Note: the PDK is modified. The flow below ran on ASAP7 with modified .lib files, in which the cells' delays, pin capacitances and power were randomly rescaled. The results are therefore not those of the original ASAP7. The other PDK files (.lef, .gds, wire RC) are unchanged.

File: src/rtl/uart_msg_framer_if.sv
// uart_msg_framer_if
// Bundles the framer's upstream handshake (message flag, start pulse,
// FIFO read strobe/data) and its downstream valid/ready word stream.
//   master : the framer (drives MSG_START, RD_REQ, TX_*, BUSY)
//   slave  : the surrounding logic (drives GOT_FULL_MESSAGE, MSG_LEN,
//            PARITY_IN, FIFO_Q, TX_READY)
interface uart_msg_framer_if;
    logic        GOT_FULL_MESSAGE;
    logic [7:0]  MSG_LEN;
    logic        PARITY_IN;
    logic [15:0] FIFO_Q;
    logic        MSG_START;
    logic        RD_REQ;
    logic [15:0] TX_DATA;
    logic        TX_VALID;
    logic        TX_READY;
    logic        TX_LAST;
    logic        BUSY;

    modport master (
        input  GOT_FULL_MESSAGE, MSG_LEN, PARITY_IN, FIFO_Q, TX_READY,
        output MSG_START, RD_REQ, TX_DATA, TX_VALID, TX_LAST, BUSY
    );

    modport slave (
        output GOT_FULL_MESSAGE, MSG_LEN, PARITY_IN, FIFO_Q, TX_READY,
        input  MSG_START, RD_REQ, TX_DATA, TX_VALID, TX_LAST, BUSY
    );
endinterface

File: src/rtl/uart_msg_framer.sv
// uart_msg_framer
// Pulls one complete message out of the UART input-buffering stage and
// emits it as a framed packet: HEADER, {SRC_ID,len}, {seq,7'b0,parity},
// payload words, checksum (TX_LAST). The checksum is the 16-bit wrapping
// sum of every accepted word except the header and the checksum itself.
// Ports:
//   CLK, RST : system clock, asynchronous active-high reset
//   bus      : uart_msg_framer_if.master (upstream handshake + TX stream)
// All outputs are registered.
module uart_msg_framer #(
    parameter logic [15:0] HEADER        = 16'hA55A,
    parameter logic [7:0]  SRC_ID        = 8'h01,
    parameter int          SETTLE_CYCLES = 4
) (
    input  logic               CLK,
    input  logic               RST,
    uart_msg_framer_if.master  bus
);

    typedef enum logic [3:0] {
        ST_IDLE    = 4'd0,
        ST_START   = 4'd1,
        ST_SETTLE  = 4'd2,
        ST_HDR     = 4'd3,
        ST_LEN     = 4'd4,
        ST_INFO    = 4'd5,
        ST_RDREQ   = 4'd6,
        ST_RDWAIT  = 4'd7,
        ST_PAYLOAD = 4'd8,
        ST_CSUM    = 4'd9
    } state_t;

    localparam logic [7:0] SETTLE_LAST = 8'(SETTLE_CYCLES - 1);

    state_t      state_r;
    logic [7:0]  settle_cnt_r;
    logic [7:0]  len_r;
    logic        par_r;
    logic [7:0]  remaining_r;
    logic [7:0]  seq_r;
    logic [15:0] csum_r;
    logic [15:0] tx_data_r;
    logic        tx_valid_r;
    logic        tx_last_r;
    logic        msg_start_r;
    logic        rd_req_r;
    logic        busy_r;

    logic        accept_s;
    logic [15:0] csum_next_s;

    // Running checksum: plain 16-bit sum, carries out of bit 15 are dropped.
    function automatic logic [15:0] csum_add(input logic [15:0] acc,
                                             input logic [15:0] word);
        return acc + word;
    endfunction

    assign accept_s    = tx_valid_r && bus.TX_READY;
    // Checksum including the word currently on the bus (used on its acceptance).
    assign csum_next_s = csum_add(csum_r, tx_data_r);

    // Packet sequencer: state, counters and every registered output.
    always_ff @(posedge CLK or posedge RST) begin
        if (RST) begin
            state_r      <= ST_IDLE;
            settle_cnt_r <= 8'd0;
            len_r        <= 8'd0;
            par_r        <= 1'b0;
            remaining_r  <= 8'd0;
            seq_r        <= 8'd0;
            csum_r       <= 16'd0;
            tx_data_r    <= 16'd0;
            tx_valid_r   <= 1'b0;
            tx_last_r    <= 1'b0;
            msg_start_r  <= 1'b0;
            rd_req_r     <= 1'b0;
            busy_r       <= 1'b0;
        end else begin
            case (state_r)
                ST_IDLE: begin
                    if (bus.GOT_FULL_MESSAGE) begin
                        state_r     <= ST_START;
                        msg_start_r <= 1'b1;
                        busy_r      <= 1'b1;
                    end
                end
                ST_START: begin
                    msg_start_r  <= 1'b0;
                    settle_cnt_r <= 8'd0;
                    state_r      <= ST_SETTLE;
                end
                ST_SETTLE: begin
                    // MSG_LEN/PARITY_IN become valid exactly in the first settle cycle.
                    if (settle_cnt_r == 8'd0) begin
                        len_r       <= bus.MSG_LEN;
                        par_r       <= bus.PARITY_IN;
                        remaining_r <= bus.MSG_LEN;
                        csum_r      <= 16'd0;
                    end
                    settle_cnt_r <= settle_cnt_r + 8'd1;
                    if (settle_cnt_r == SETTLE_LAST) begin
                        state_r    <= ST_HDR;
                        tx_data_r  <= HEADER;
                        tx_valid_r <= 1'b1;
                    end
                end
                ST_HDR: begin
                    // Header is deliberately left out of the checksum.
                    if (accept_s) begin
                        tx_data_r <= {SRC_ID, len_r};
                        state_r   <= ST_LEN;
                    end
                end
                ST_LEN: begin
                    if (accept_s) begin
                        csum_r    <= csum_next_s;
                        tx_data_r <= {seq_r, 7'b0, par_r};
                        state_r   <= ST_INFO;
                    end
                end
                ST_INFO, ST_PAYLOAD: begin
                    // remaining_r was already decremented when this payload word was captured.
                    if (accept_s) begin
                        csum_r <= csum_next_s;
                        if (remaining_r == 8'd0) begin
                            tx_data_r <= csum_next_s;
                            tx_last_r <= 1'b1;
                            state_r   <= ST_CSUM;
                        end else begin
                            tx_valid_r <= 1'b0;
                            rd_req_r   <= 1'b1;
                            state_r    <= ST_RDREQ;
                        end
                    end
                end
                ST_RDREQ: begin
                    rd_req_r <= 1'b0;
                    state_r  <= ST_RDWAIT;
                end
                ST_RDWAIT: begin
                    // FIFO_Q is valid the cycle after the read strobe.
                    tx_data_r   <= bus.FIFO_Q;
                    tx_valid_r  <= 1'b1;
                    remaining_r <= remaining_r - 8'd1;
                    state_r     <= ST_PAYLOAD;
                end
                ST_CSUM: begin
                    if (accept_s) begin
                        tx_data_r  <= 16'd0;
                        tx_valid_r <= 1'b0;
                        tx_last_r  <= 1'b0;
                        seq_r      <= seq_r + 8'd1;
                        busy_r     <= 1'b0;
                        state_r    <= ST_IDLE;
                    end
                end
                default: begin
                    state_r     <= ST_IDLE;
                    tx_valid_r  <= 1'b0;
                    tx_last_r   <= 1'b0;
                    msg_start_r <= 1'b0;
                    rd_req_r    <= 1'b0;
                    busy_r      <= 1'b0;
                end
            endcase
        end
    end

    assign bus.MSG_START = msg_start_r;
    assign bus.RD_REQ    = rd_req_r;
    assign bus.TX_DATA   = tx_data_r;
    assign bus.TX_VALID  = tx_valid_r;
    assign bus.TX_LAST   = tx_last_r;
    assign bus.BUSY      = busy_r;

endmodule

File: src/flat_wrapper.sv
// flat-port wrapper written by rule: the top's interface ports become plain ports
module uart_msg_framer_flat 
#(
    parameter logic [15:0] HEADER        = 16'hA55A,
    parameter logic [7:0]  SRC_ID        = 8'h01,
    parameter int          SETTLE_CYCLES = 4
)
  (CLK, RST, bus_GOT_FULL_MESSAGE, bus_MSG_LEN, bus_PARITY_IN, bus_FIFO_Q, bus_TX_READY, bus_MSG_START, bus_RD_REQ, bus_TX_DATA, bus_TX_VALID, bus_TX_LAST, bus_BUSY);
  uart_msg_framer_if bus_i ();
  input  logic CLK;
  input  logic RST;
  input wire logic [$bits(bus_i.GOT_FULL_MESSAGE)-1:0] bus_GOT_FULL_MESSAGE;
  input wire logic [$bits(bus_i.MSG_LEN)-1:0] bus_MSG_LEN;
  input wire logic [$bits(bus_i.PARITY_IN)-1:0] bus_PARITY_IN;
  input wire logic [$bits(bus_i.FIFO_Q)-1:0] bus_FIFO_Q;
  input wire logic [$bits(bus_i.TX_READY)-1:0] bus_TX_READY;
  output wire logic [$bits(bus_i.MSG_START)-1:0] bus_MSG_START;
  output wire logic [$bits(bus_i.RD_REQ)-1:0] bus_RD_REQ;
  output wire logic [$bits(bus_i.TX_DATA)-1:0] bus_TX_DATA;
  output wire logic [$bits(bus_i.TX_VALID)-1:0] bus_TX_VALID;
  output wire logic [$bits(bus_i.TX_LAST)-1:0] bus_TX_LAST;
  output wire logic [$bits(bus_i.BUSY)-1:0] bus_BUSY;
  assign bus_i.GOT_FULL_MESSAGE = bus_GOT_FULL_MESSAGE;
  assign bus_i.MSG_LEN = bus_MSG_LEN;
  assign bus_i.PARITY_IN = bus_PARITY_IN;
  assign bus_i.FIFO_Q = bus_FIFO_Q;
  assign bus_i.TX_READY = bus_TX_READY;
  assign bus_MSG_START = bus_i.MSG_START;
  assign bus_RD_REQ = bus_i.RD_REQ;
  assign bus_TX_DATA = bus_i.TX_DATA;
  assign bus_TX_VALID = bus_i.TX_VALID;
  assign bus_TX_LAST = bus_i.TX_LAST;
  assign bus_BUSY = bus_i.BUSY;
  uart_msg_framer #(.HEADER(HEADER), .SRC_ID(SRC_ID), .SETTLE_CYCLES(SETTLE_CYCLES)) u_core (.CLK(CLK), .RST(RST), .bus(bus_i));
endmodule
File: config.mk
export PLATFORM = asap7
export DESIGN_NAME = uart_msg_framer_flat
export DESIGN_NICKNAME = d
export VERILOG_FILES = /design/src/rtl/uart_msg_framer_if.sv /design/src/rtl/uart_msg_framer.sv /design/src/flat_wrapper.sv
export SDC_FILE = /design/constraint.sdc
export NUM_CORES = 1
export LEC_CHECK = 0
export ABC_CLOCK_PERIOD_IN_PS = 275
export BC_NLDM_LIB_FILES = /design/modified/asap7sc7p5t_AO_RVT_FF_nldm_211120.lib /design/modified/asap7sc7p5t_INVBUF_RVT_FF_nldm_220122.lib /design/modified/asap7sc7p5t_OA_RVT_FF_nldm_211120.lib /design/modified/asap7sc7p5t_SIMPLE_RVT_FF_nldm_211120.lib /design/modified/asap7sc7p5t_SEQ_RVT_FF_nldm_220123.lib
export BUFFER_PORTS_ARGS = -buffer_cell BUFx2_ASAP7_75t_R
export CAP_MARGIN = 20
export CORE_ASPECT_RATIO = 2
export CORE_MARGIN = 2.5
export CORE_UTILIZATION = 55
export CORNER = BC
export CTS_BUF_LIST = BUFx4_ASAP7_75t_R BUFx8_ASAP7_75t_R
export DETAILED_ROUTE_END_ITERATION = 16
export PLACE_DENSITY = 0.82
export SLEW_MARGIN = 20
export SYNTH_ARGS = -nofsm -noshare
export SYNTH_HDL_FRONTEND = slang
export SYNTH_SLANG_ARGS = --single-unit
File: constraint.sdc
# times in ps, capacitances in fF
create_clock -name CLK -period 275 [get_ports CLK]
set_clock_uncertainty 5 [all_clocks]
set_input_delay 41.25 -clock CLK [delete_from_list [all_inputs] [get_ports CLK]]
set_output_delay 41.25 -clock CLK [all_outputs]
set_load 1 [all_outputs]
File: asap7_excerpts/config.mk
# From asap7/config.mk (excerpt)
# A value set with ?= is a default, which the design's own settings replace.
export DONT_USE_CELLS          = *x1p*_ASAP7* *xp*_ASAP7*
export DONT_USE_CELLS          += SDF* ICG*
export IO_PLACER_H             ?= M4
export IO_PLACER_V             ?= M5
export PLACE_DENSITY ?= 0.60
export MIN_ROUTING_LAYER       ?= M2
export MIN_CLK_ROUTING_LAYER   ?= M4
export MAX_ROUTING_LAYER       ?= M7
File: asap7_excerpts/tech.lef
# From asap7/lef/asap7_tech_1x_201209.lef (excerpt)
LAYER M2
  TYPE ROUTING ;
  DIRECTION HORIZONTAL ;
  WIDTH 0.018 ;
  PITCH 0.045 0.036 ;
END M2
LAYER M3
  TYPE ROUTING ;
  DIRECTION VERTICAL ;
  PITCH 0.036 ;
  WIDTH 0.018 ;
END M3
LAYER M4
  TYPE ROUTING ;
  DIRECTION HORIZONTAL ;
  PITCH 0.048 ;
  WIDTH 0.024 ;
END M4
LAYER M5
  TYPE ROUTING ;
  DIRECTION VERTICAL ;
  PITCH 0.048 ;
  WIDTH 0.024 ;
END M5
LAYER M6
  TYPE ROUTING ;
  DIRECTION HORIZONTAL ;
  PITCH 0.064 ;
  WIDTH 0.032 ;
END M6
LAYER M7
  TYPE ROUTING ;
  DIRECTION VERTICAL ;
  PITCH 0.064 ;
  WIDTH 0.032 ;
  TYPE ROUTING ;
  DIRECTION VERTICAL ;
END M7
# From asap7/lef/asap7sc7p5t_28_R_1x_220121a.lef (excerpt)
SITE asap7sc7p5t
  CLASS CORE ;
  SIZE 0.054 BY 0.270 ;
END asap7sc7p5t
File: asap7_excerpts/setRC.tcl
# From asap7/setRC.tcl (excerpt)
# kohm/um and fF/um, for estimates until the routed wires are extracted.
set_layer_rc -layer M2 -resistance 4.62311E-02 -capacitance 1.84542E-01
set_layer_rc -layer M3 -resistance 3.63251E-02 -capacitance 1.53955E-01
set_layer_rc -layer M4 -resistance 2.03083E-02 -capacitance 1.89434E-01
set_layer_rc -layer M5 -resistance 1.93005E-02 -capacitance 1.71593E-01
set_layer_rc -layer M6 -resistance 1.18619E-02 -capacitance 1.76146E-01
set_layer_rc -layer M7 -resistance 1.25311E-02 -capacitance 1.47030E-01
set_wire_rc -signal -resistance 3.23151E-02 -capacitance 1.73323E-01
set_wire_rc -clock -resistance 5.13971E-02 -capacitance 1.44549E-01
File: asap7_excerpts/modified/cells.lib
/* modified .lib (not the original values) */
/* An excerpt, not the whole library; the values are the modified ones that the flow read. It holds,
   for a selection of cell families, the type with the most total area after synthesis of the first
   run. It also covers part of the worst setup path after synthesis of the first run. Some of that
   path's arcs have their delay table, with only the index points near the path's slews and loads.
   Of an arc's conditions, only those that set its delay on the path are kept. Further tables are
   examples, with their first few index points only. All files have the units and conditions of the
   first. Other cells, attributes and tables are omitted. */
/* /design/modified/asap7sc7p5t_AO_RVT_FF_nldm_211120.lib (modified) */
library (asap7sc7p5t_AO_RVT_FF_nldm_211120) {
  delay_model : table_lookup;
  capacitive_load_unit (1,ff);
  leakage_power_unit : "1pW";
  time_unit : "1ps";
  voltage_unit : "1V";
  nom_voltage : 0.77;
  lu_table_template (delay_template_7x7_x1) {
    variable_1 : input_net_transition;
    variable_2 : total_output_net_capacitance;
  }
  cell (AO21x1_ASAP7_75t_R) {
    area : 0.08748;
    leakage_power () {
      value : 84.4756;
    }
    pin (Y) {
      direction : output;
      function : "(A1 * A2) + (B)";
      max_capacitance : 46.08;
    }
    pin (A1) {
      direction : input;
      capacitance : 0.694409;
    }
    pin (A2) {
      direction : input;
      capacitance : 0.710274;
    }
    pin (B) {
      direction : input;
      capacitance : 0.710599;
    }
  }
  cell (AO22x2_ASAP7_75t_R) {
    area : 0.1458;
    pin (Y) {
      direction : output;
      function : "(A1 * A2) + (B1 * B2)";
      max_capacitance : 92.16;
      timing () {
        related_pin : "B1";
        timing_sense : positive_unate;
        timing_type : combinational;
        when : "(!A1 * A2 * B2)";
        cell_fall (delay_template_7x7_x1) {
          index_1 ("5, 10");
          index_2 ("1.44, 2.88, 5.76");
          values ( \
            "14.5066, 16.4503, 19.6525", \
            "15.5966, 17.54, 20.7512" \
          );
        }
      }
    }
    pin (A1) {
      direction : input;
      capacitance : 0.641428;
    }
    pin (A2) {
      direction : input;
      capacitance : 0.697136;
    }
    pin (B1) {
      direction : input;
      capacitance : 0.682507;
    }
    pin (B2) {
      direction : input;
      capacitance : 0.726618;
    }
  }
}
/* /design/modified/asap7sc7p5t_INVBUF_RVT_FF_nldm_220122.lib (modified) */
library (asap7sc7p5t_INVBUF_RVT_FF_nldm_211120) {
  lu_table_template (delay_template_7x7_x1) {
    variable_1 : input_net_transition;
    variable_2 : total_output_net_capacitance;
  }
  cell (BUFx3_ASAP7_75t_R) {
    area : 0.08748;
    leakage_power () {
      value : 83.4976;
    }
    pin (Y) {
      direction : output;
      function : "A";
      max_capacitance : 92.16;
    }
    pin (A) {
      direction : input;
      capacitance : 0.707383;
    }
  }
  cell (BUFx4f_ASAP7_75t_R) {
    area : 0.11664;
    pin (Y) {
      direction : output;
      function : "A";
      max_capacitance : 184.32;
      timing () {
        related_pin : "A";
        timing_sense : positive_unate;
        timing_type : combinational;
        cell_fall (delay_template_7x7_x1) {
          index_1 ("5, 10, 20");
          index_2 ("5.76, 11.52");
          values ( \
            "13.8057, 17.2783", \
            "15.362, 18.8282", \
            "18.1372, 21.6172" \
          );
        }
      }
    }
    pin (A) {
      direction : input;
      capacitance : 1.11175;
    }
  }
  cell (INVx1_ASAP7_75t_R) {
    area : 0.04374;
    leakage_power () {
      value : 26.4191;
    }
    pin (Y) {
      direction : output;
      function : "!A";
      max_capacitance : 46.08;
      timing () {
        related_pin : "A";
        timing_sense : negative_unate;
        timing_type : combinational;
        cell_rise (delay_template_7x7_x1) {
          index_1 ("5, 10");
          index_2 ("0.72, 1.44");
          values ( \
            "3.29476, 4.54755", \
            "4.23236, 5.61434" \
          );
        }
      }
    }
    pin (A) {
      direction : input;
      capacitance : 0.704227;
    }
  }
}
/* /design/modified/asap7sc7p5t_OA_RVT_FF_nldm_211120.lib (modified) */
library (asap7sc7p5t_OA_RVT_FF_nldm_211120) {
  lu_table_template (delay_template_7x7_x1) {
    variable_1 : input_net_transition;
    variable_2 : total_output_net_capacitance;
  }
  power_lut_template (power_template_7x7_x1) {
    variable_1 : input_transition_time;
    variable_2 : total_output_net_capacitance;
  }
  cell (OA21x2_ASAP7_75t_R) {
    area : 0.10206;
    leakage_power () {
      value : 119.577;
    }
    pin (Y) {
      direction : output;
      function : "(A1 * B) + (A2 * B)";
      max_capacitance : 92.16;
      timing () {
        related_pin : "A2";
        timing_sense : positive_unate;
        timing_type : combinational;
        cell_fall (delay_template_7x7_x1) {
          index_1 ("5, 10");
          index_2 ("2.88, 5.76, 11.52");
          values ( \
            "13.3693, 16.2146, 21.2108", \
            "14.2981, 17.1408, 22.1394" \
          );
        }
      }
      internal_power () {
        related_pin : "B";
        when : "(!A1 * A2)";
        rise_power (power_template_7x7_x1) {
          index_1 ("5, 10, 20");
          index_2 ("1.44, 2.88, 5.76");
          values ( \
            "0.216678, 0.226705, 0.237879", \
            "0.21079, 0.220152, 0.23192", \
            "0.206044, 0.212743, 0.21687" \
          );
        }
      }
    }
    pin (A1) {
      direction : input;
      capacitance : 0.797681;
    }
    pin (A2) {
      direction : input;
      capacitance : 0.836552;
    }
    pin (B) {
      direction : input;
      capacitance : 0.820854;
    }
  }
}
/* /design/modified/asap7sc7p5t_SIMPLE_RVT_FF_nldm_211120.lib (modified) */
library (asap7sc7p5t_SIMPLE_RVT_FF_nldm_250407) {
  lu_table_template (delay_template_7x7) {
    variable_1 : input_net_transition;
    variable_2 : total_output_net_capacitance;
  }
  power_lut_template (power_template_7x7) {
    variable_1 : input_transition_time;
    variable_2 : total_output_net_capacitance;
  }
  cell (AND2x2_ASAP7_75t_R) {
    area : 0.08748;
    cell_leakage_power : 109.667;
    leakage_power () {
      value : 109.667;
    }
    pin (Y) {
      direction : output;
      function : "(A * B)";
      max_capacitance : 92.16;
      timing () {
        related_pin : "A";
        timing_sense : positive_unate;
        timing_type : combinational;
        cell_rise (delay_template_7x7) {
          index_1 ("5, 10");
          index_2 ("1.44, 2.88");
          values ( \
            "9.82207, 11.5039", \
            "10.4777, 12.1579" \
          );
        }
      }
    }
    pin (A) {
      direction : input;
      capacitance : 0.701253;
    }
    pin (B) {
      direction : input;
      capacitance : 0.715494;
    }
  }
  cell (FAx1_ASAP7_75t_R) {
    area : 0.20412;
    pin (CON) {
      direction : output;
      function : "(!A * !B) + (!A * !CI) + (!B * !CI)";
      max_capacitance : 46.08;
      timing () {
        related_pin : "CI";
        timing_sense : negative_unate;
        timing_type : combinational;
        when : "(A * !B)";
        cell_fall (delay_template_7x7) {
          index_1 ("10, 20, 40");
          index_2 ("2.88, 5.76");
          values ( \
            "11.814, 18.2937", \
            "13.4748, 19.9762", \
            "16.7576, 23.3641" \
          );
        }
      }
    }
    pin (SN) {
      direction : output;
      function : "(A * B * !CI) + (A * !B * CI) + (!A * B * CI) + (!A * !B * !CI)";
      max_capacitance : 46.08;
    }
    pin (A) {
      direction : input;
      capacitance : 2.04328;
    }
    pin (B) {
      direction : input;
      capacitance : 2.24198;
    }
    pin (CI) {
      direction : input;
      capacitance : 1.65129;
    }
  }
  cell (MAJx2_ASAP7_75t_R) {
    area : 0.13122;
    cell_leakage_power : 117.821;
    leakage_power () {
      value : 117.821;
    }
    pin (Y) {
      direction : output;
      function : "(A * B) + (A * C) + (B * C)";
      max_capacitance : 92.16;
    }
    pin (A) {
      direction : input;
      capacitance : 0.660089;
    }
    pin (B) {
      direction : input;
      capacitance : 1.2507;
    }
    pin (C) {
      direction : input;
      capacitance : 1.07706;
    }
  }
  cell (NAND2x1_ASAP7_75t_R) {
    area : 0.08748;
    cell_leakage_power : 49.6555;
    leakage_power () {
      value : 49.6555;
    }
    pin (Y) {
      direction : output;
      function : "(!A) + (!B)";
      max_capacitance : 46.08;
      timing () {
        related_pin : "A";
        timing_sense : negative_unate;
        timing_type : combinational;
        cell_rise (delay_template_7x7) {
          index_1 ("5, 10, 20");
          index_2 ("0.72, 1.44, 2.88");
          values ( \
            "6.35905, 8.0009, 11.1924", \
            "7.70306, 9.35472, 12.568", \
            "10.0813, 12.0465, 15.3865" \
          );
        }
      }
      internal_power () {
        related_pin : "B";
        rise_power (power_template_7x7) {
          index_1 ("5, 10");
          index_2 ("0.72, 1.44, 2.88");
          values ( \
            "0.277121, 0.302983, 0.326646", \
            "0.252751, 0.275189, 0.301287" \
          );
        }
      }
    }
    pin (A) {
      direction : input;
      capacitance : 1.0574;
    }
    pin (B) {
      direction : input;
      capacitance : 1.05894;
    }
  }
  cell (NOR2x1_ASAP7_75t_R) {
    area : 0.08748;
    cell_leakage_power : 51.3776;
    leakage_power () {
      value : 51.3776;
    }
    pin (Y) {
      direction : output;
      function : "(!A * !B)";
      max_capacitance : 46.08;
      timing () {
        related_pin : "B";
        timing_sense : negative_unate;
        timing_type : combinational;
        cell_rise (delay_template_7x7) {
          index_1 ("10, 20, 40");
          index_2 ("0.72, 1.44, 2.88");
          values ( \
            "5.36605, 6.88397, 9.66936", \
            "6.65669, 8.68882, 11.9489", \
            "8.3858, 11.0272, 15.2841" \
          );
        }
      }
    }
    pin (A) {
      direction : input;
      capacitance : 1.14391;
    }
    pin (B) {
      direction : input;
      capacitance : 1.1594;
    }
  }
  cell (OR3x1_ASAP7_75t_R) {
    area : 0.08748;
    cell_leakage_power : 88.0961;
    leakage_power () {
      value : 88.0961;
    }
    pin (Y) {
      direction : output;
      function : "(A) + (B) + (C)";
      max_capacitance : 46.08;
      timing () {
        related_pin : "A";
        timing_sense : positive_unate;
        timing_type : combinational;
        cell_rise (delay_template_7x7) {
          index_1 ("5, 10, 20");
          index_2 ("0.72, 1.44, 2.88");
          values ( \
            "5.09262, 6.15371, 8.14256", \
            "5.81002, 6.87245, 8.86513", \
            "6.78994, 7.86767, 9.88762" \
          );
        }
      }
    }
    pin (A) {
      direction : input;
      capacitance : 0.640621;
    }
    pin (B) {
      direction : input;
      capacitance : 0.600923;
    }
    pin (C) {
      direction : input;
      capacitance : 0.633343;
    }
  }
  cell (TIEHIx1_ASAP7_75t_R) {
    area : 0.04374;
    cell_leakage_power : 0.665931;
    leakage_power () {
      value : 0.665931;
    }
    pin (H) {
      direction : output;
      function : "1";
    }
  }
  cell (XNOR2x1_ASAP7_75t_R) {
    area : 0.17496;
    pin (Y) {
      direction : output;
      function : "(A * B) + (!A * !B)";
      max_capacitance : 46.08;
      timing () {
        related_pin : "B";
        timing_sense : positive_unate;
        timing_type : combinational;
        when : "A";
        cell_fall (delay_template_7x7) {
          index_1 ("10, 20");
          index_2 ("0.72, 1.44, 2.88, 5.76");
          values ( \
            "13.7531, 15.4001, 18.4053, 24.0575", \
            "16.5717, 18.2183, 21.225, 26.8968" \
          );
        }
      }
    }
    pin (A) {
      direction : input;
      capacitance : 2.13515;
    }
    pin (B) {
      direction : input;
      capacitance : 2.15803;
    }
  }
  cell (XNOR2x2_ASAP7_75t_R) {
    area : 0.16038;
    cell_leakage_power : 138.929;
    leakage_power () {
      value : 138.929;
    }
    pin (Y) {
      direction : output;
      function : "(A * B) + (!A * !B)";
      max_capacitance : 92.16;
    }
    pin (A) {
      direction : input;
      capacitance : 1.37444;
    }
    pin (B) {
      direction : input;
      capacitance : 1.28821;
    }
  }
}
/* /design/modified/asap7sc7p5t_SEQ_RVT_FF_nldm_220123.lib (modified) */
library (asap7sc7p5t_SEQ_RVT_FF_nldm_220123) {
  lu_table_template (delay_template_7x7) {
    variable_1 : input_net_transition;
    variable_2 : total_output_net_capacitance;
  }
  power_lut_template (passive_power_template_7x1) {
    variable_1 : input_transition_time;
  }
  cell (DFFASRHQNx1_ASAP7_75t_R) {
    area : 0.37908;
    leakage_power () {
      value : 154.444;
    }
    pin (QN) {
      direction : output;
      function : "IQN";
      max_capacitance : 46.08;
      timing () {
        related_pin : "CLK";
        timing_sense : non_unate;
        timing_type : rising_edge;
        cell_fall (delay_template_7x7) {
          index_1 ("5, 10");
          index_2 ("0.72, 1.44");
          values ( \
            "23.3743, 25.882", \
            "24.3549, 26.8659" \
          );
        }
      }
    }
    pin (CLK) {
      direction : input;
      capacitance : 0.649066;
      internal_power () {
        when : "(!D * !RESETN * !SETN * !QN)";
        rise_power (passive_power_template_7x1) {
          index_1 ("5, 10, 20");
          values ( \
            "0.471645, 0.464821, 0.458211" \
          );
        }
      }
    }
    pin (D) {
      direction : input;
      capacitance : 0.804223;
    }
    pin (RESETN) {
      direction : input;
      capacitance : 1.03575;
    }
    pin (SETN) {
      direction : input;
      capacitance : 1.50215;
    }
    ff (IQN,IQNN) {
      clear : "!SETN";
      clocked_on : "CLK";
      next_state : "!D";
      preset : "!RESETN";
    }
  }
}
Results with the modified .lib:
The excerpt's cells in the synthesized netlist of the first run
cells by type
  cell type                      number  area (µm²)
  DFFASRHQNx1                    74      28.052
  OA21x2                         40      4.082
  NAND2x1                        37      3.237
  XNOR2x2                        20      3.208
  AO21x1                         31      2.712
  XNOR2x1                        15      2.624
  AND2x2                         27      2.362
  INVx1                          53      2.318
  OR3x1                          22      1.925
  BUFx3                          21      1.837
  NOR2x1                         15      1.312
  MAJx2                          7       0.919
  BUFx4f                         7       0.816
  AO22x2                         4       0.583
  FAx1                           1       0.204
  TIEHIx1                        1       0.044
  types not in the excerpt (30)  217     26.025
  all cells                      592     82.260

Cell delays on the worst setup path before layout of the first run
OpenSTA, ideal clock, no wires.

launch
  path kind = register to register
  launch clock arrival = 0.0 ps

arcs
  cell type    arc        edges         input slew (ps)  fanout  load (fF)  cell delay (ps)  output arrival (ps)
  DFFASRHQNx1  CLK to QN  rise to fall  0.0              1       1.11       23.8             23.8
  BUFx4f       A to Y     fall to fall  10.8             7       7.47       16.6             40.4
  NOR2x1       B to Y     fall to rise  11.6             1       1.65       7.6              48.0
  FAx1         CI to CON  rise to fall  10.3             3       3.61       13.5             61.5
  MAJx2        C to Y     fall to fall  23.5             1       1.08       12.8             74.3
  MAJx2        C to Y     fall to fall  4.3              3       3.17       12.2             86.5
  OA21x2       A2 to Y    fall to fall  7.3              4       3.66       14.6             101.1
  OA211x2      A1 to Y    fall to fall  9.3              2       3.32       18.4             119.6
  XNOR2x1      B to Y     fall to fall  11.0             2       2.07       17.0             136.6
  AO222x2      B1 to Y    fall to fall  14.1             1       0.67       22.9             159.5
  AO22x2       B1 to Y    fall to fall  7.1              1       0.80       14.1             173.6

end of the path
  arrival = 173.6 ps
  required time = 266.8 ps
  path slack = 93.2 ps

Results with the modified .lib:
==> results by group, run 1 <==
Timing
  – Fmax: 4510 MHz
  – Final critical-path share of the clock period: 80.7%
  – Slew HR: 57.7%
  – Endpoints failing setup: 0
  – Slew Viols, Final: 0
  – Minimum clock period: 222 ps
  – RSZ-0062 raised after global routing: false
  – Worst slew pin tran: 135 ps
  – PnR worst setup slack: 53.0 ps
  – Hold slack: 3.66 ps
  – Final TNS setup: 0 ps
  – Final hold viol count: 0

Synth
  – Cells after Synth: 592
  – Mapped Area: 82.3 µm²
  – Main synth FF type: DFFASRHQNx1
  – Netlist cell types: 46
  – Register area share after synthesis: 34.1%
  – Ys Warns: 1
  – Synth Area per Inst: 0.139 µm²
  – #FFs+latches synth: 74
  – Synth async-reset ratio: 100%

GRT
  – Global-route usage over all layers: 7.24%
  – Vias in the first global route: 5487
  – Grt ovf: 0
  – First-pass GRT wire length: 2840 µm
  – Largest net degree at the start of global routing: 30

Setup path
  – Data required time of the worst path: 307 ps
  – CP max stage delay: 48 ps
  – Max FO, Critical Path: 19
  – Data arrival time of the worst path: 254 ps
  – Crit-path cells: INVx1 > AND2x2 > AO22x1 > AO22x2 > NOR2x2 > OA211x2 > AOI21x1
  – Worst setup path class: flop to flop
  – Critical R2R Launch: u_core.state_r[2]
  – Crit start category: flop
  – R2R Path End: u_core.bus.TX_DATA[6]
  – Crit-path slowest cell: DFFASRHQNx1
  – Crit. End Element: flop
  – Worst r2r path cells: 7
  – Register-to-register setup slack: 53 ps

Clock network
  – Resize count post-CTS: 0
  – H-tree Lvls: 3
  – Setup bufs post-CTS: 0
  – TritonCTS clock tree: done
  – CTS Hold Bufs: 0
  – CTS buffer count: 9
  – CTS max path bufs: 2
  – Num Clock Sinks: 74
  – Clk slew on worst S/H paths: 21 ps
  – Worst-skew pair later-pin latency: 47 ps
  – CTS root buf: BUFx4

Route
  – WL per Instance: 2.23 µm
  – Pre-antenna DRT Iters: 4
  – Routed vias: 5901
  – # DRC: 0
  – DR vias/cell: 7.27
  – Antenna viol nets, final: 0
  – DRT iter0 DRCs: 232
  – Routed wire length: 1810 µm

Floorplanning
  – Die height: 22.3 µm
  – Chip Width: 13.6 µm
  – Core area: 146 µm²
  – DIE AREA: 304 µm²
  – I/O Pins: 50
  – Site Rows: 63
  – Initial Util: 56.3%

Power and ir drop
  – PwrDens: 43400 nW/µm²
  – Lkg Pwr: 44.5 nW
  – Worst VDD drop: 0.0113 V

Final layout
  – Layout Utilization: 61.9%
  – Final Net Count: 711
  – Final cell count without fillers: 812
  – Area growth syn-to-layout: 9.91%
  – Share of cells above drive strength 1: 35.4%
  – N_diodes: 0

Min path
  – Hold depth: 2
  – Worst hold endpoint: u_core.len_r[1]
  – Hold_sp: bus_MSG_LEN[1]
  – Hold WC Path Type: primary input to flop

Outcome
  – Outcome: completed

Placed design
  – IO buf count: 49
  – Final HPWL DP: 1450 µm
  – Placed Cells: 792
  – Setup WS pre-CTS: 58.6 ps
  – Gpl congestion: 0.597

Job
  – Max-Cap Viols: 0
==> per-layer routing <==
metal  wire length, µm  share of wire, %  global-route usage [%]  up-vias
M5                  81               4.5                    2.85        0
M1                   -                 -                       -     2157
M4                 145               8.0                    2.01       72
M2                 513                28                    12.4     3314
M7                   0                 0                       0        -
M3                1070                59                    17.2      358
M6                   0                 0                       0        0
==> cell usage in the layout, fill, tap and decap left out, types with 16 or more instances in the layout <==
cell type / instances
AND2x2: 27
AND3x1: 18
AO21x1: 31
AOI21x1: 16
BUFx2: 53
DFFASRHQNx1: 74
INVx1: 53
NAND2x1: 37
OA211x2: 25
OA21x2: 40
OAI21x1: 25
OR3x1: 22
TIEHIx1: 74
XNOR2x2: 20
==> per-stage QoR <==
step                total power [mW]  instance area, µm²
finish                          3.92                90.4
global route                    4.04                90.4
CTS                             3.91                90.1
detailed placement              3.61                88.1
global placement                3.58                88.1
floorplan                       3.54                85.5
==> worst max path at each step <==
stage,from,end,slack (ps),cells past startpoint
floorplan,u_core.bus.TX_DATA[0],u_core.bus.TX_DATA[14],93,10
global placement,u_core.state_r[2],u_core.bus.TX_DATA[0],65,7
detailed placement,u_core.state_r[2],u_core.bus.TX_DATA[3],59,7
CTS,u_core.state_r[2],u_core.bus.TX_DATA[3],56,7
global route,u_core.state_r[2],u_core.bus.TX_DATA[0],48,7
finish,u_core.state_r[2],u_core.bus.TX_DATA[6],53,7
==> cell families after synthesis <==
family | synth area share [%]
AO/OA/AOI/OAI | 27.9
XOR/XNOR | 8.84
adder cells (fa/ha/maj) | 1.36
buffers and inverters | 9.39
flip-flops | 34.1
other | 0.0532
AND/OR/NAND/NOR | 18.3
==> state kept, by name (all words and copies together), names as in the netlist, 4 cells and up <==
| name | count |
|---|---|
| u_core.remaining_r | 8 |
| u_core.settle_cnt_r | 8 |
| u_core.csum_r | 16 |
| u_core.seq_r | 8 |
| u_core.bus.TX_DATA | 16 |
| u_core.state_r | 4 |
| u_core.len_r | 8 |
==> report_power, final <==
part	leakage [nW]	internal, mW	switching, mW	total [mW]
Clock	0.908	0.108	0.201	0.309
Sequential	6.75	0.852	0.347	1.20
Combinational	36.8	1.20	1.21	2.42
Total	44.5	2.16	1.76	3.92
==> critical path, delay by kind of cell, from the launching register on <==
kind	cells	cell delay [ps]
simple gates	2	38
buf+inv	1	23
compound gates	4	94
flops	1	48
==> synthesized netlist by cell type, types with 2 or more instances <==
| library cell | count | area (µm²) |
|---|---|---|
| DFFASRHQNx1 | 74 | 28.1 |
| INVx1 | 53 | 2.32 |
| OA21x2 | 40 | 4.08 |
| NAND2x1 | 37 | 3.24 |
| AO21x1 | 31 | 2.71 |
| AND2x2 | 27 | 2.36 |
| OA211x2 | 25 | 2.92 |
| OAI21x1 | 25 | 2.92 |
| OR3x1 | 22 | 1.92 |
| BUFx3 | 21 | 1.84 |
| XNOR2x2 | 20 | 3.21 |
| AND3x1 | 18 | 1.57 |
| AOI21x1 | 16 | 1.87 |
| BUFx2 | 16 | 1.17 |
| NOR2x1 | 15 | 1.31 |
| XNOR2x1 | 15 | 2.62 |
| OR2x2 | 14 | 1.22 |
| OAI22x1 | 13 | 1.90 |
| OR4x1 | 11 | 1.12 |
| AO221x1 | 10 | 1.46 |
| BUFx6f | 10 | 1.46 |
| OA22x2 | 9 | 1.31 |
| XOR2x2 | 9 | 1.44 |
| AND4x1 | 8 | 0.816 |
| BUFx4f | 7 | 0.816 |
| MAJx2 | 7 | 0.919 |
| AO32x1 | 6 | 0.700 |
| AO22x1 | 4 | 0.525 |
| AO22x2 | 4 | 0.583 |
| OA222x2 | 4 | 0.700 |
| AO222x2 | 3 | 0.525 |
| OR5x1 | 3 | 0.350 |
| NAND3x1 | 2 | 0.321 |
==> cell type report <==
class	count	area, µm²
fillers	755	55.6
multi-input cells	408	46.4
flip-flops and latches	74	28.1
repair buffers	59	4.51
well taps	126	3.67
tie cells	74	3.24
inverters	55	2.45
clock inverters	7	1.14
clock buffers	9	0.919
(Power assumes the default switching activity.)
==> run 2: changes to the inputs <==
--- a/config.mk
+++ b/config.mk
@@ -5,7 +5,7 @@
 export SDC_FILE = /design/constraint.sdc
 export NUM_CORES = 1
 export LEC_CHECK = 0
-export ABC_CLOCK_PERIOD_IN_PS = 275
+export ABC_CLOCK_PERIOD_IN_PS = 220
 export BC_NLDM_LIB_FILES = /design/modified/asap7sc7p5t_AO_RVT_FF_nldm_211120.lib /design/modified/asap7sc7p5t_INVBUF_RVT_FF_nldm_220122.lib /design/modified/asap7sc7p5t_OA_RVT_FF_nldm_211120.lib /design/modified/asap7sc7p5t_SIMPLE_RVT_FF_nldm_211120.lib /design/modified/asap7sc7p5t_SEQ_RVT_FF_nldm_220123.lib
 export BUFFER_PORTS_ARGS = -buffer_cell BUFx2_ASAP7_75t_R
 export CAP_MARGIN = 20
==> constraint.sdc (replaced) <==
# times in ps, capacitances in fF
create_clock -name CLK -period 220 [get_ports CLK]
set_clock_uncertainty 5 [all_clocks]
set_input_delay 33 -clock CLK [delete_from_list [all_inputs] [get_ports CLK]]
set_output_delay 33 -clock CLK [all_outputs]
set_load 1 [all_outputs]
Results with the modified .lib:
==> run 2 against run 1 <==
Net effect: critical path type unchanged; first-iteration DRC count down 29%; count of clock-buffer cells in the layout is the same; via count grew 4.1%; largest power group unchanged; final area grew 0.85%.
==> results by group, run 2 (synthesis gave the netlist of run 1 again) <==
Outcome
  – Outcome: completed

Power and ir drop
  – Net Switching: 2.21 mW (+26%)
  – Seq pwr share: 29.7% (-0.9 points)
  – Combinational share of power: 62.8% (+1.2 points)
  – Sw Share: 44.7% (-0.18 points)
  – Overall power: 4.95 mW (+26%)
  – Internal: 2.74 mW (+27%)
  – PwrDens: 54300 nW/µm² (+25%)
  – Worst VDD drop: 0.0156 V (+38%)
  – Clock power share: 7.5% (-0.4 points)
  – Lkg Pwr: 45.2 nW (+1.8%)

Setup path
  – Crit start category: flop
  – Worst setup path class: flop to flop
  – Crit. End Element: flop
  – Data arrival time of the worst path: 235 ps (-18 ps)
  – Data required time of the worst path: 257 ps (-49 ps)
  – Max FO, Critical Path: 7 (-12)

Timing
  – RSZ-0062 raised after global routing: false
  – PnR worst setup slack: 21.9 ps (-31.1 ps)
  – Hold slack: 5.93 ps (+2.27 ps)
  – Final hold viol count: 0 (unchanged)
  – Slew HR: 56.8% (-0.90 points)
  – Fmax: 5050 MHz (+12%)
  – Worst slew pin tran: 138 ps (+2.89 ps)
  – Minimum clock period: 198 ps (-23.9 ps)
  – Final critical-path share of the clock period: 90.0% (+9.3 points)
  – Endpoints failing setup: 0 (unchanged)
  – Slew Viols, Final: 0 (unchanged)
  – Final TNS setup: 0 ps (unchanged)

Clock network
  – TritonCTS clock tree: done
  – H-tree Lvls: 3 (unchanged)
  – Setup bufs post-CTS: 0 (unchanged)
  – Worst-skew pair later-pin latency: 47 ps (about the same)
  – CTS root buf: BUFx4
  – Clk slew on worst S/H paths: 22 ps (about the same)
  – CTS max path bufs: 2 (unchanged)
  – Num Clock Sinks: 74 (unchanged)
  – CTS buffer count: 9 (unchanged)

Route
  – DRT iter0 DRCs: 164 (-29%)
  – M2 Wirelength: 512 µm (-0.19%)
  – Routed vias: 6143 (+4.1%)
  – Routed wire length: 1870 µm (+3.2%)
  – DR vias/cell: 7.43 (+2.2%)
  – WL per Instance: 2.26 µm (+1.3%)
  – M3 WL post-DR: 1100 µm (+3.3%)
  – Antenna viol nets, final: 0 (unchanged)
  – # DRC: 0 (unchanged)
  – M4 WL: 159 µm (+9.7%)
  – Pre-antenna DRT Iters: 4 (unchanged)

Floorplanning
  – Chip Width: 13.6 µm (unchanged)
  – I/O Pins: 50 (unchanged)
  – Site Rows: 63 (unchanged)
  – Core area: 146 µm² (unchanged)
  – Initial Util: 56.3% (unchanged)
  – DIE AREA: 304 µm² (unchanged)
  – Die height: 22.3 µm (unchanged)

Final layout
  – Final Net Count: 726 (+2.1%)
  – Most frequent cells in the layout: DFFASRHQNx1 (74), TIEHIx1 (74), BUFx2 (60)
  – Layout Utilization: 62.4% (+0.53 points)
  – N_diodes: 0 (unchanged)
  – Post-route cell area: 91.2 µm² (+0.85%)
  – Final cell count without fillers: 827 (+1.8%)
  – Share of cells above drive strength 1: 36.8% (+1.4 points)
  – Area growth syn-to-layout: 10.8%

Placed design
  – Final HPWL DP: 1480 µm (+1.8%)
  – IO buf count: 49 (unchanged)
  – Dpl cell area: 88.8 µm² (+0.86%)
  – Placed Cells: 800 (+1.0%)
  – Gpl congestion: 0.596 (-0.23%)
  – Setup WS pre-CTS: 27.5 ps (-31.1 ps)

GRT
  – Grt ovf: 0 (unchanged)
  – First-pass GRT wire length: 2900 µm (+2.0%)
  – Largest net degree at the start of global routing: 75 (+150%)
  – Global-route usage over all layers: 7.37% (+0.13 points)
  – Vias in the first global route: 5712 (+4.1%)

Job
  – Max-Cap Viols: 0 (unchanged)

Min path
  – Hold WC Path Type: primary input to flop
==> run 2: cell types whose count changed in the layout (fill, tap and decap cells not counted) <==
cell          change
BUFx3             +7
INVx5             +1
INVx4             +1
BUFx6f            +1
INVx6             -1
INVx3             +1
CKINVDCx5p33      -2
BUFx2             +7
==> run 2: final timing paths <==
path | cells after the start | slack [ps] | startpoint | to
worst max-delay path | 9 | 22 | u_core.bus.TX_DATA[0] | u_core.bus.TX_DATA[14]
worst min-delay path | 3 | 6 | bus_MSG_LEN[5] | u_core.len_r[5]
worst max register to register | 9 | 22 | u_core.bus.TX_DATA[0] | u_core.bus.TX_DATA[14]
worst min register to register | 1 | 25 | u_core.csum_r[1] | u_core.csum_r[1]
max in group asynchronous | 3 | 155 | RST | u_core.bus.TX_DATA[15]
min in group asynchronous | 3 | 10 | RST | u_core.settle_cnt_r[5]
==> run 2: final cells by class <==
| class | count | area [µm²] |
|---|---|---|
| flip-flops and latches | 74 | 28.1 |
| tie cells | 74 | 3.24 |
| clock inverters | 7 | 0.642 |
| well taps | 126 | 3.67 |
| inverters | 55 | 2.45 |
| multi-input cells | 408 | 46.4 |
| clock buffers | 9 | 0.919 |
| repair buffers | 74 | 5.77 |
| fillers | 785 | 54.9 |
==> run 2: per-layer routing <==
metal | share of wire, % | GRT usage, % | vias up
M1 | - | - | 2184
M2 | 27 | 12.4 | 3459
M3 | 59 | 17.8 | 428
M4 | 8.5 | 1.80 | 72
M5 | 4.8 | 3.01 | 0
M6 | 0 | 0 | 0
M7 | 0 | 0 | -
==> run 2: power groups by stage <==
stage	clock network, mW	logic (mW)	registers, mW
6_report	0.371	3.11	1.47
5_1_grt	0.387	3.20	1.49
4_1_cts	0.373	3.08	1.47
3_5_place_dp	0	3.07	1.49
3_3_place_gp	0	3.03	1.48
2_1_floorplan	0	3.20	1.22
==> run 2: critical path, cell delays in order, from the launching register on <==
cell and delay (ps):
DFFASRHQNx1 44, NOR2x1 12, FAx1 15, MAJx2 13, MAJx2 12, OA21x2 15
OA211x2 19, XNOR2x1 18, AO222x2 23, AO22x2 14
==> run 2: timing repair <==
item	4_1_cts	5_1_grt
hold endpoints to repair	16	0
hold buffers	11	0
resized for setup	0	0
